$ cat src/rtl/nibble_scatter4_if.sv
// Beat-in / word-out handshake bundle for nibble_scatter4.
// The slave modport is the scatter block; the master modport is its environment.
interface nibble_scatter4_if;
    logic [15:0] NIBBLE_IN;
    logic [11:0] sc_dst_A;
    logic [11:0] sc_dst_B;
    logic [3:0]  sc_SEL;
    logic [3:0]  sc_EN;
    logic        IN_VALID;
    logic        IN_READY;
    logic [31:0] DATA_OUT;
    logic        OUT_ID;
    logic        OUT_VALID;
    logic        OUT_READY;

    modport slave (
        input  NIBBLE_IN, sc_dst_A, sc_dst_B, sc_SEL, sc_EN, IN_VALID, OUT_READY,
        output IN_READY, DATA_OUT, OUT_ID, OUT_VALID
    );

    modport master (
        output NIBBLE_IN, sc_dst_A, sc_dst_B, sc_SEL, sc_EN, IN_VALID, OUT_READY,
        input  IN_READY, DATA_OUT, OUT_ID, OUT_VALID
    );
endinterface

$ cat src/rtl/nibble_scatter4.sv
// Scatters four nibble lanes per beat into two 32-bit accumulators and emits each completed word.
// Define NIBBLE_SCATTER_ERR_EN to add the sticky ERR_OVR overwrite/collision flag.
module nibble_scatter4 (
    input  logic CLK,
    input  logic RESET,
`ifdef NIBBLE_SCATTER_ERR_EN
    output logic ERR_OVR,
`endif
    nibble_scatter4_if.slave bus
);

    typedef enum logic [1:0] {
        ACCUM   = 2'd0,
        EMIT_A  = 2'd1,
        EMIT_B  = 2'd2,
        EMIT_AB = 2'd3
    } state_t;

    state_t      state_q, state_d;
    logic [31:0] acc_a_q, acc_a_d, acc_b_q, acc_b_d;
    logic [7:0]  mask_a_q, mask_a_d, mask_b_q, mask_b_d;
    logic [31:0] data_out_q, data_out_d;
    logic        out_id_q, out_id_d;
    logic        out_valid_q, out_valid_d;
    logic        in_ready_q, in_ready_d;
    logic        accept;
    logic [2:0]  slot;
`ifdef NIBBLE_SCATTER_ERR_EN
    logic        err_ovr_q, err_ovr_d;
    logic        hit;
    logic [7:0]  wr_a, wr_b;
`endif

    // in_ready_q is only ever high in ACCUM, so it doubles as the state decode for accepts.
    assign accept = bus.IN_VALID & in_ready_q;

    always_comb begin
        // NOTE: every variable gets a default before any branch so no path leaves one unassigned, which would infer a latch.
        state_d     = state_q;
        acc_a_d     = acc_a_q;
        acc_b_d     = acc_b_q;
        mask_a_d    = mask_a_q;
        mask_b_d    = mask_b_q;
        data_out_d  = data_out_q;
        out_id_d    = out_id_q;
        out_valid_d = out_valid_q;
        in_ready_d  = in_ready_q;
        slot        = '0;
`ifdef NIBBLE_SCATTER_ERR_EN
        hit         = 1'b0;
        wr_a        = '0;
        wr_b        = '0;
`endif

        unique case (state_q)
            ACCUM: begin
                if (accept) begin
                    // Ascending lane order makes the highest enabled lane win a same-beat collision.
                    for (int k = 0; k < 4; k++) begin
                        slot = bus.sc_SEL[k] ? bus.sc_dst_B[3*k +: 3] : bus.sc_dst_A[3*k +: 3];
                        if (bus.sc_EN[k]) begin
                            if (bus.sc_SEL[k]) begin
`ifdef NIBBLE_SCATTER_ERR_EN
                                hit = hit | mask_b_q[slot] | wr_b[slot];
                                wr_b[slot] = 1'b1;
`endif
                                acc_b_d[{slot, 2'b00} +: 4] = bus.NIBBLE_IN[4*k +: 4];
                                mask_b_d[slot] = 1'b1;
                            end else begin
`ifdef NIBBLE_SCATTER_ERR_EN
                                hit = hit | mask_a_q[slot] | wr_a[slot];
                                wr_a[slot] = 1'b1;
`endif
                                acc_a_d[{slot, 2'b00} +: 4] = bus.NIBBLE_IN[4*k +: 4];
                                mask_a_d[slot] = 1'b1;
                            end
                        end
                    end

                    if (&mask_a_d) begin
                        state_d     = (&mask_b_d) ? EMIT_AB : EMIT_A;
                        out_valid_d = 1'b1;
                        data_out_d  = acc_a_d;
                        out_id_d    = 1'b0;
                        in_ready_d  = 1'b0;
                    end else if (&mask_b_d) begin
                        state_d     = EMIT_B;
                        out_valid_d = 1'b1;
                        data_out_d  = acc_b_d;
                        out_id_d    = 1'b1;
                        in_ready_d  = 1'b0;
                    end
                end
            end

            EMIT_A, EMIT_AB: begin
                if (bus.OUT_READY) begin
                    acc_a_d  = '0;
                    mask_a_d = '0;
                    if (state_q == EMIT_AB) begin
                        state_d    = EMIT_B;
                        data_out_d = acc_b_q;
                        out_id_d   = 1'b1;
                    end else begin
                        state_d     = ACCUM;
                        out_valid_d = 1'b0;
                        data_out_d  = '0;
                        out_id_d    = 1'b0;
                        in_ready_d  = 1'b1;
                    end
                end
            end

            EMIT_B: begin
                if (bus.OUT_READY) begin
                    acc_b_d     = '0;
                    mask_b_d    = '0;
                    state_d     = ACCUM;
                    out_valid_d = 1'b0;
                    data_out_d  = '0;
                    out_id_d    = 1'b0;
                    in_ready_d  = 1'b1;
                end
            end
        endcase
    end

    // NOTE: sequential state uses non-blocking assignments so every flop samples pre-edge values.
    always_ff @(posedge CLK or posedge RESET) begin
        if (RESET) begin
            state_q     <= ACCUM;
            // NOTE: the accumulators are datapath storage but are reset too, since a partial word must not survive reset.
            acc_a_q     <= '0;
            acc_b_q     <= '0;
            mask_a_q    <= '0;
            mask_b_q    <= '0;
            data_out_q  <= '0;
            out_id_q    <= 1'b0;
            out_valid_q <= 1'b0;
            in_ready_q  <= 1'b1;
        end else begin
            state_q     <= state_d;
            acc_a_q     <= acc_a_d;
            acc_b_q     <= acc_b_d;
            mask_a_q    <= mask_a_d;
            mask_b_q    <= mask_b_d;
            data_out_q  <= data_out_d;
            out_id_q    <= out_id_d;
            out_valid_q <= out_valid_d;
            in_ready_q  <= in_ready_d;
        end
    end

`ifdef NIBBLE_SCATTER_ERR_EN
    assign err_ovr_d = err_ovr_q | (accept & hit);

    always_ff @(posedge CLK or posedge RESET) begin
        if (RESET) err_ovr_q <= 1'b0;
        else       err_ovr_q <= err_ovr_d;
    end

    assign ERR_OVR = err_ovr_q;
`endif

    // Gated by RESET so no beat is offered while the block is held in reset.
    assign bus.IN_READY  = in_ready_q & ~RESET;
    assign bus.OUT_VALID = out_valid_q;
    assign bus.DATA_OUT  = data_out_q;
    assign bus.OUT_ID    = out_id_q;

endmodule
$ cat src/flat_wrapper.sv
// flat-port wrapper written by rule: the top's interface ports become plain ports
module nibble_scatter4_flat 
  (CLK, RESET, bus_NIBBLE_IN, bus_sc_dst_A, bus_sc_dst_B, bus_sc_SEL, bus_sc_EN, bus_IN_VALID, bus_OUT_READY, bus_IN_READY, bus_DATA_OUT, bus_OUT_ID, bus_OUT_VALID);
  nibble_scatter4_if bus_i ();
  input  logic CLK;
  input  logic RESET;
  input wire logic [$bits(bus_i.NIBBLE_IN)-1:0] bus_NIBBLE_IN;
  input wire logic [$bits(bus_i.sc_dst_A)-1:0] bus_sc_dst_A;
  input wire logic [$bits(bus_i.sc_dst_B)-1:0] bus_sc_dst_B;
  input wire logic [$bits(bus_i.sc_SEL)-1:0] bus_sc_SEL;
  input wire logic [$bits(bus_i.sc_EN)-1:0] bus_sc_EN;
  input wire logic [$bits(bus_i.IN_VALID)-1:0] bus_IN_VALID;
  input wire logic [$bits(bus_i.OUT_READY)-1:0] bus_OUT_READY;
  output wire logic [$bits(bus_i.IN_READY)-1:0] bus_IN_READY;
  output wire logic [$bits(bus_i.DATA_OUT)-1:0] bus_DATA_OUT;
  output wire logic [$bits(bus_i.OUT_ID)-1:0] bus_OUT_ID;
  output wire logic [$bits(bus_i.OUT_VALID)-1:0] bus_OUT_VALID;
  assign bus_i.NIBBLE_IN = bus_NIBBLE_IN;
  assign bus_i.sc_dst_A = bus_sc_dst_A;
  assign bus_i.sc_dst_B = bus_sc_dst_B;
  assign bus_i.sc_SEL = bus_sc_SEL;
  assign bus_i.sc_EN = bus_sc_EN;
  assign bus_i.IN_VALID = bus_IN_VALID;
  assign bus_i.OUT_READY = bus_OUT_READY;
  assign bus_IN_READY = bus_i.IN_READY;
  assign bus_DATA_OUT = bus_i.DATA_OUT;
  assign bus_OUT_ID = bus_i.OUT_ID;
  assign bus_OUT_VALID = bus_i.OUT_VALID;
  nibble_scatter4 u_core (.CLK(CLK), .RESET(RESET), .bus(bus_i));
endmodule
$ cat config.mk
export PLATFORM = asap7
export DESIGN_NAME = nibble_scatter4_flat
export DESIGN_NICKNAME = d
export VERILOG_FILES = /design/src/rtl/nibble_scatter4_if.sv /design/src/rtl/nibble_scatter4.sv /design/src/flat_wrapper.sv
export SDC_FILE = /design/constraint.sdc
export NUM_CORES = 1
export LEC_CHECK = 0
export ABC_AREA = 1
export BUFFER_PORTS_ARGS = -buffer_cell BUFx4_ASAP7_75t_R
export CORE_MARGIN = 1
export CORE_UTILIZATION = 55
export CORNER = WC
export DETAILED_ROUTE_END_ITERATION = 10
export PLACE_DENSITY = 0.75
export SLEW_MARGIN = 20
export SYNTH_ARGS = -nofsm -noshare
export SYNTH_HDL_FRONTEND = slang
export SYNTH_SLANG_ARGS = --single-unit
$ cat constraint.sdc
# times in ps, capacitances in fF
create_clock -name CLK -period 935 [get_ports CLK]
set_clock_uncertainty 20 [all_clocks]
set_input_delay 93.5 -clock CLK [delete_from_list [all_inputs] [get_ports CLK]]
set_output_delay 93.5 -clock CLK [all_outputs]
set_load 1 [all_outputs]
==> results.json, run 1 <==
{
  "first_iter_violations": 307,
  "irDropWorstVdd_mv": 0.913,
  "worst-path-max-fanout": 47,
  "start_util_pct": 56.2,
  "slew_headroom_pct": 16.1,
  "grt_overflow": 0,
  "hpwl_mm": 3.44,
  "cts_tree": "built",
  "cp_data_arrival_time_ps": 806,
  "grt_max_degree": 68,
  "fin_crit_ps": 741,
  "ys_async_sr_fraction_pct": 100,
  "yosysSeqAreaShare_pct": 26.9,
  "grt_pass1_vias": 11626,
  "dr_total_vias": 13616,
  "wl_m4_um": 707,
  "place_congestion": 0.703,
  "m3_wirelength_mm": 2.14,
  "clock_sink_count": 117,
  "slew_violations": 0,
  "routed_wl_mm": 4.58,
  "grt_setup_unrepaired": "no",
  "fin_ws_ps": 194,
  "switching_power_w": 0.000108,
  "area_growth_pct": 11.5,
  "port_buffers": 86,
  "postCtsSetupBuffers": 0,
  "path_class": "primary input to flop",
  "fin_nets": 1594,
  "dieWidth_um": 19.3,
  "drt.antenna.violating_nets": 0,
  "post_cts_resized": 0,
  "diodes": 0,
  "status": "finished, final reports clean",
  "synth-seq-cells": 117,
  "via_per_inst": 8.10,
  "timing.setup.tns_ps": 0,
  "hold_viol": 0,
  "drc": 0,
  "avgSynthCellArea_um2": 0.121,
  "synthFlopType": "DFFASRHQNx1",
  "cap_violations": 0,
  "syn_area_um2": 165,
  "synth.distinct_cells": 33,
  "post-place-ws_ps": 92.6,
  "htree_levels": 4,
  "reg2reg_depth": 9,
  "finalPower_w": 0.000286,
  "grt_pass1_wl_mm": 6.76,
  "timing.fmax_mhz": 1350,
  "ctsHoldBuffers": 0,
  "crit_path_start_kind": "primary input",
  "synthesis.instances": 1365,
  "yosys_warnings": 1,
  "hold_path.class": "primary input to async pin",
  "powerDensity_nw_per_um2": 1550,
  "critPathRequiredTime_ps": 1001,
  "finalCritPeriodShare_pct": 79.2,
  "p_leak_nw": 2210,
  "routedWlPerCell_um": 2.72,
  "internal_power_w": 0.000176,
  "clk_path_buf_depth": 2,
  "pwr-share-clk_pct": 45.5,
  "finalSetupViolCount": 0,
  "die_h_um": 19.3,
  "std_cell_rows": 63,
  "dpl_cell_area_um2": 179,
  "path_clk_slew_ps": 23,
  "track_usage_pct": 15.0,
  "p_sw_share_pct": 37.8,
  "fp.dieArea_um2": 373,
  "drt-pass1-iter-count": 4,
  "drive_above_1_share_pct": 19.1,
  "clock_latency_ps": 127,
  "tightest_slew_ps": 268,
  "clock-root-buffer": "BUFx4",
  "cts_buffers": 17,
  "wl_m2_mm": 1.59,
  "n_fill_cell": 1638,
  "core_area_um2": 294,
  "combPwrFrac_pct": 26.0,
  "io_pins": 87,
  "end_kind": "flop",
  "pwr-share-seq_pct": 28.5,
  "fin_area_um2": 184
}
layout make-up:
type | count | area, um^2 | area share (%)
clock buffers | 20 | 3.85 | 2.09
tie cells | 117 | 5.12 | 2.78
flip-flops and latches | 117 | 44.4 | 24.1
repair buffers | 105 | 10.4 | 5.67
multi-input cells | 1003 | 107 | 58.2
inverters | 181 | 8.09 | 4.40
well taps | 126 | 3.67 | 2.00
clock inverters | 12 | 1.36 | 0.737
synth_stat cells, types with 2 or more instances:
cell type	n	area, um^2
INVx1	176	7.70
NAND2x1	176	15.4
NOR2x1	149	13.0
OAI21x1	135	15.7
DFFASRHQNx1	117	44.4
AO21x1	94	8.22
OAI22x1	82	12.0
AOI21x1	74	8.63
OA21x2	70	7.14
BUFx2	44	3.21
AND2x2	38	3.32
OR3x1	34	2.97
NAND2x2	29	4.23
AND3x1	27	2.36
NAND3x1	24	3.85
AO22x1	22	2.89
AOI22x1	17	2.48
NOR2x2	10	1.46
BUFx3	9	0.787
NOR3x1	9	1.44
BUFx6f	7	1.02
AND4x1	6	0.612
INVx2	4	0.233
AO32x1	2	0.233
NAND3x2	2	0.583
power by group through the flow:
stage / combinational, W / clock (W) / sequential [W]
final: 0.0000742 / 0.000130 / 0.0000815
after global placement: 0.0000722 / 0 / 0.0000832
after detailed placement: 0.0000726 / 0 / 0.0000833
after CTS: 0.0000727 / 0.000130 / 0.0000815
after global routing: 0.0000766 / 0.000134 / 0.0000815
after floorplan: 0.0000582 / 0 / 0.0000834
cell families (layout without fill, tap and decap cells):
kind of cell / after synthesis / after routing / share of synthesized area, %
simple gates: 506 / 506 / 30.1
compound gates: 497 / 497 / 34.8
buf+inv: 244 / 318 / 8.19
flops: 117 / 117 / 26.9
other cells: 1 / 117 / 0.0265
state kept, by name (all words and copies together), names as in the netlist:
register,flops
u_core.acc_a_q,32
u_core.in_ready_q,1
u_core.bus.OUT_VALID,1
u_core.bus.OUT_ID,1
u_core.state_q,2
u_core.mask_b_q,8
u_core.mask_a_q,8
u_core.bus.DATA_OUT,32
u_core.acc_b_q,32
final timing paths:
path | slack [ps] | from | to
setup / recovery | 194 | bus_sc_SEL[1] | u_core.bus.DATA_OUT[20]
hold reg to reg | 64 | u_core.acc_a_q[22] | u_core.acc_a_q[22]
max in group asynchronous | 662 | RESET | u_core.acc_a_q[18]
hold / removal | 25 | RESET | u_core.bus.OUT_VALID
min in group CLK | 34 | bus_NIBBLE_IN[12] | u_core.acc_b_q[28]
setup reg to reg | 269 | u_core.state_q[1] | u_core.bus.DATA_OUT[20]
critical path, stage by stage:
cell and delay (ps):
BUFx4 52, NAND2x1 30, OAI21x1 68, INVx2 70, NAND2x2 34, NOR2x1 53, NOR2x1 43, NAND2x1 35
NAND2x1 25, NOR2x2 55, AOI21x1 33, AOI21x1 25, BUFx6f 78, OAI21x1 52, NAND2x2 23
cells in the final DEF, fill, tap and decap left out, types with 3 or more instances in the layout:
master and count:
NAND2x1 176, INVx1 173, NOR2x1 149, OAI21x1 135, DFFASRHQNx1 117, TIEHIx1 117
AO21x1 93, BUFx4 87, OAI22x1 82, AOI21x1 74, OA21x2 70, AND2x2 38
OR3x1 34, NAND2x2 29, AND3x1 27, NAND3x1 24, AO22x1 22, BUFx10 18
AOI22x1 17, BUFx2 13, NOR2x2 10, NOR3x1 9, AND4x1 6, INVx5 6
INVx3 5, INVx2 5, BUFx3 3
routing by layer:
| metal | global-route usage, % | up-vias | part of all wire, % |
|---|---|---|---|
| M7 | 0 | - | 0 |
| M1 | - | 4827 | - |
| M3 | 29.3 | 1297 | 47 |
| M4 | 4.69 | 141 | 15 |
| M6 | 0 | 0 | 0.15 |
| M2 | 36.4 | 7345 | 35 |
| M5 | 2.94 | 6 | 2.8 |
metrics by stage:
stage          hold WS (ps)  cells  util [%]
6_report               24.7   1681      62.6
5_1_grt                25.6   1681      62.6
4_1_cts                2.29   1680      62.6
3_5_place_dp           63.1   1648      60.8
3_3_place_gp           61.4   1648      60.8
2_1_floorplan          58.7   1481         -
Note: power is estimated with default switching activity, not from simulation.
==> inputs of run 2 (changes only) <==
- clock period: 935 -> 740 ps (I/O delays scaled with it)
==> results.json, run 2 (synthesized netlist as in run 1, its figures left out) <==
{
  "htree_levels": 4,
  "slew_violations": 0,
  "via_per_inst": 7.98,
  "drt.antenna.violating_nets": 0,
  "grt_pass1_vias": 12005,
  "cts_tree": "built",
  "hold_path.class": "primary input to async pin",
  "io_pins": 87,
  "routedWlPerCell_um": 2.67,
  "routed_wl_mm": 4.60,
  "drc": 0,
  "status": "finished, final reports clean",
  "grt_setup_unrepaired": "no",
  "fin_crit_ps": 604,
  "dieWidth_um": 19.3,
  "dp_cells": 1691,
  "clock_latency_ps": 129,
  "clock-root-buffer": "BUFx4",
  "place_congestion": 0.684,
  "hpwl_mm": 3.54,
  "cts_buffers": 17,
  "first_iter_violations": 315,
  "grt_pass1_wl_mm": 6.91,
  "grt_overflow": 0,
  "final_cells": 1723,
  "drive_above_1_share_pct": 21.2,
  "grt_max_degree": 73,
  "fp.dieArea_um2": 373,
  "fin_nets": 1637,
  "n_fill_cell": 1685,
  "dr_total_vias": 13749,
  "diodes": 0,
  "path_class": "flop to flop",
  "postCtsSetupBuffers": 0,
  "path_clk_slew_ps": 22,
  "p_leak_nw": 2290,
  "tightest_slew_ps": 249,
  "std_cell_rows": 63,
  "post_cts_resized": 0,
  "timing.fmax_mhz": 1660,
  "slew_headroom_pct": 22.1,
  "end_kind": "flop",
  "finalPower_w": 0.000362,
  "cap_violations": 0,
  "area_growth_pct": 13.3,
  "post-place-ws_ps": 27.9,
  "clk_path_buf_depth": 2,
  "track_usage_pct": 15.2,
  "start_util_pct": 56.2,
  "crit_path_start_kind": "flop",
  "fin_hold_ws_ps": 11.6,
  "cp_data_arrival_time_ps": 694,
  "hold_viol": 0,
  "clock_sink_count": 117,
  "critPathRequiredTime_ps": 830,
  "irDropWorstVdd_mv": 1.12,
  "finalCritPeriodShare_pct": 81.6,
  "port_buffers": 86,
  "finalSetupViolCount": 0,
  "ctsHoldBuffers": 1,
  "timing.setup.tns_ps": 0,
  "mostFrequentLayoutCell": "NAND2x1",
  "core_area_um2": 294,
  "drt-pass1-iter-count": 4,
  "mostFrequentLayoutCells": "NAND2x1, INVx1, NOR2x1",
  "die_h_um": 19.3,
  "fin_ws_ps": 136,
  "worst-path-max-fanout": 19,
  "powerDensity_nw_per_um2": 1940
}
==> run 2: cell types whose count changed in the layout (fill, tap and decap cells not counted), moves of 2 or more <==
| cell | change |
|---|---|
| BUFx2 | +44 |
| BUFx5 | +2 |
| BUFx8 | +3 |
| INVx4 | -2 |
| INVx5 | -3 |
==> run 2: area by class of cell <==
type                    count  area [um^2]  area share (%)
multi-input cells        1003          107            57.3
tie cells                 117         5.12            2.74
repair buffers            148         13.6            7.29
well taps                 126         3.67            1.96
clock inverters             6        0.496           0.265
flip-flops and latches    117         44.4            23.7
clock buffers              25         4.52            2.42
inverters                 181         8.11            4.33
==> run 2: per-layer routing <==
layer,up-vias,wire (um),share of wire (%),track usage (%)
M1,4913,-,-,-
M6,0,0,0,0
M2,7390,1520,33,36.6
M7,-,0,0,0
M5,0,88,1.9,2.37
M3,1325,2180,47,29.9
M4,121,809,18,5.60
==> run 2: report_power, final <==
part	internal, W	total (W)	switching [W]
Combinational	0.0000304	0.0000954	0.0000630
Clock	0.000100	0.000164	0.0000635
Sequential	0.000101	0.000103	0.00000186
==> run 2: path summary, 6_finish.rpt <==
kind | start | endpoint | slack, ps | cells past startpoint
max in group asynchronous | RESET | u_core.acc_a_q[18] | 478 | 4
hold / removal | RESET | u_core.bus.DATA_OUT[14] | 12 | 3
setup reg to reg | u_core.state_q[0] | u_core.acc_b_q[21] | 136 | 7
hold reg to reg | u_core.acc_a_q[23] | u_core.acc_a_q[23] | 63 | 1
setup / recovery | u_core.state_q[0] | u_core.acc_b_q[21] | 136 | 7
min in group CLK | bus_NIBBLE_IN[12] | u_core.acc_b_q[28] | 12 | 3
==> run 2: metrics by stage <==
| step | instance area [um^2] | utilization (%) |
|---|---|---|
| 6_report | 187 | 63.7 |
| 5_1_grt | 187 | 63.7 |
| 4_1_cts | 187 | 63.7 |
| 3_5_place_dp | 182 | 61.9 |
| 3_3_place_gp | 182 | 61.9 |
| 2_1_floorplan | 170 | - |
==> run 2: critical path: stages, from the launching register on <==
cell	delay [ps]
DFFASRHQNx1	87
BUFx2	79
INVx1	47
OR3x1	62
AND2x2	65
INVx2	93
BUFx3	88
OAI22x1	32
==> inputs of run 3 (changes only) <==
- clock period: 740 -> 570 ps (I/O delays scaled with it)
==> results.json, run 3 (synthesized netlist as in run 1, its figures left out) <==
{
  "hpwl_mm": 3.72,
  "dieWidth_um": 19.3,
  "port_buffers": 86,
  "htree_levels": 4,
  "fp.dieArea_um2": 373,
  "std_cell_rows": 63,
  "fin_hold_ws_ps": 4.65,
  "grt_max_degree": 82,
  "place_congestion": 0.668,
  "io_pins": 87,
  "path_class": "flop to flop",
  "slowest_stage": "DFFASRHQNx1",
  "finalPower_w": 0.000494,
  "cap_violations": 0,
  "grt_setup_unrepaired": "no",
  "crit_path_start_kind": "flop",
  "area_growth_pct": 23.8,
  "slew_violations": 0,
  "diodes": 0,
  "clock-root-buffer": "BUFx4",
  "first_iter_violations": 323,
  "dpl_cell_area_um2": 198,
  "timing.fmax_mhz": 1830,
  "rrSetupSlack_ps": 24,
  "cpPeakStageDelay_ps": 121,
  "grt_overflow": 0,
  "drt.antenna.violating_nets": 0,
  "grt_pass1_vias": 12518,
  "post-place-ws_ps": -82.9,
  "via_per_inst": 7.61,
  "finalSetupViolCount": 0,
  "dr_total_vias": 14630,
  "irDropWorstVdd_mv": 1.69,
  "routed_wl_mm": 4.77,
  "fin_nets": 1837,
  "drc": 0,
  "fin_ws_ps": 24.1,
  "cp_data_arrival_time_ps": 609,
  "critPathRequiredTime_ps": 633,
  "fin_area_um2": 204,
  "drt-pass1-iter-count": 4,
  "core_area_um2": 294,
  "finalCritPeriodShare_pct": 95.8,
  "tightest_slew_ps": 245,
  "powerDensity_nw_per_um2": 2420,
  "mostFrequentLayoutCells": "BUFx2, NAND2x1, INVx1",
  "timing.setup.tns_ps": 0,
  "p_leak_nw": 2660,
  "track_usage_pct": 15.7,
  "clock_sink_count": 117,
  "cts_tree": "built",
  "crit_family": "buffers and inverters",
  "clock_latency_ps": 127,
  "worst-path-max-fanout": 15,
  "mostFrequentLayoutCell": "BUFx2",
  "routedWlPerCell_um": 2.48,
  "path_clk_slew_ps": 22,
  "path_buf_inv": 4,
  "path_cells": "BUFx6f, INVx1, OR3x1, AND2x2, INVx2, BUFx3, OAI22x1",
  "slew_headroom_pct": 23.6,
  "status": "finished, final reports clean",
  "clk_path_buf_depth": 2,
  "start_util_pct": 56.2,
  "grt_pass1_wl_mm": 7.12,
  "end_kind": "flop",
  "cts_buffers": 17,
  "hold_path.class": "primary input to flop",
  "fin_crit_ps": 546,
  "drive_above_1_share_pct": 30.6,
  "hold_viol": 0,
  "die_h_um": 19.3
}
## run 3: final cells by class
| type | count | area, um^2 |
|---|---|---|
| multi-input combinational | 1003 | 108 |
| fill | 1602 | 89.6 |
| sequential | 117 | 44.4 |
| timing repair buffer | 348 | 30.3 |
| inverter | 181 | 8.15 |
| tie | 117 | 5.12 |
| clock buffer | 24 | 4.55 |
| tap | 126 | 3.67 |
| clock inverter | 6 | 0.496 |
## run 3: where the power goes
part	switching (W)	internal (W)
Sequential	0.00000239	0.000131
Clock	0.0000844	0.000132
Combinational	0.0000865	0.0000558
Total	0.000173	0.000319
## run 3: path summary, 6_finish.rpt
path                                                 to  cells after the start              start
worst max-delay path                  u_core.acc_b_q[2]                      7  u_core.state_q[0]
worst min-delay path                 u_core.acc_b_q[14]                      3  bus_NIBBLE_IN[14]
worst max register to register        u_core.acc_b_q[2]                      7  u_core.state_q[0]
worst min register to register        u_core.bus.OUT_ID                      1  u_core.bus.OUT_ID
max in group asynchronous       u_core.bus.DATA_OUT[25]                      7              RESET
min in group asynchronous       u_core.bus.DATA_OUT[13]                      5              RESET
## run 3: per-stage QoR
stage	utilization (%)	std cells
final	69.5	1922
after floorplan	-	1481
after detailed placement	67.4	1884
after CTS	69.3	1918
after global routing	69.5	1922
after global placement	67.4	1884
## run 3: what timing repair did
action / in CTS / in global routing
endpoints found under the hold margin: 82 / 15
hold buffers: 4 / 2
setup buffers: 0 / 0
gates resized for setup: 0 / 0
## run 3: routing by layer
metal | wire (um) | global-route usage, % | vias to the layer above
M1 | - | - | 5310
M2 | 1570 | 38.1 | 7802
M3 | 2240 | 30.5 | 1398
M4 | 828 | 5.10 | 118
M5 | 129 | 3.31 | 2
M6 | 0 | 0 | 0
M7 | 0 | 0 | -
## run 3: worst min-delay path, delay by kind of cell
kind	cells	cell delay, ps
buf+inv	1	56
compound gates	2	53
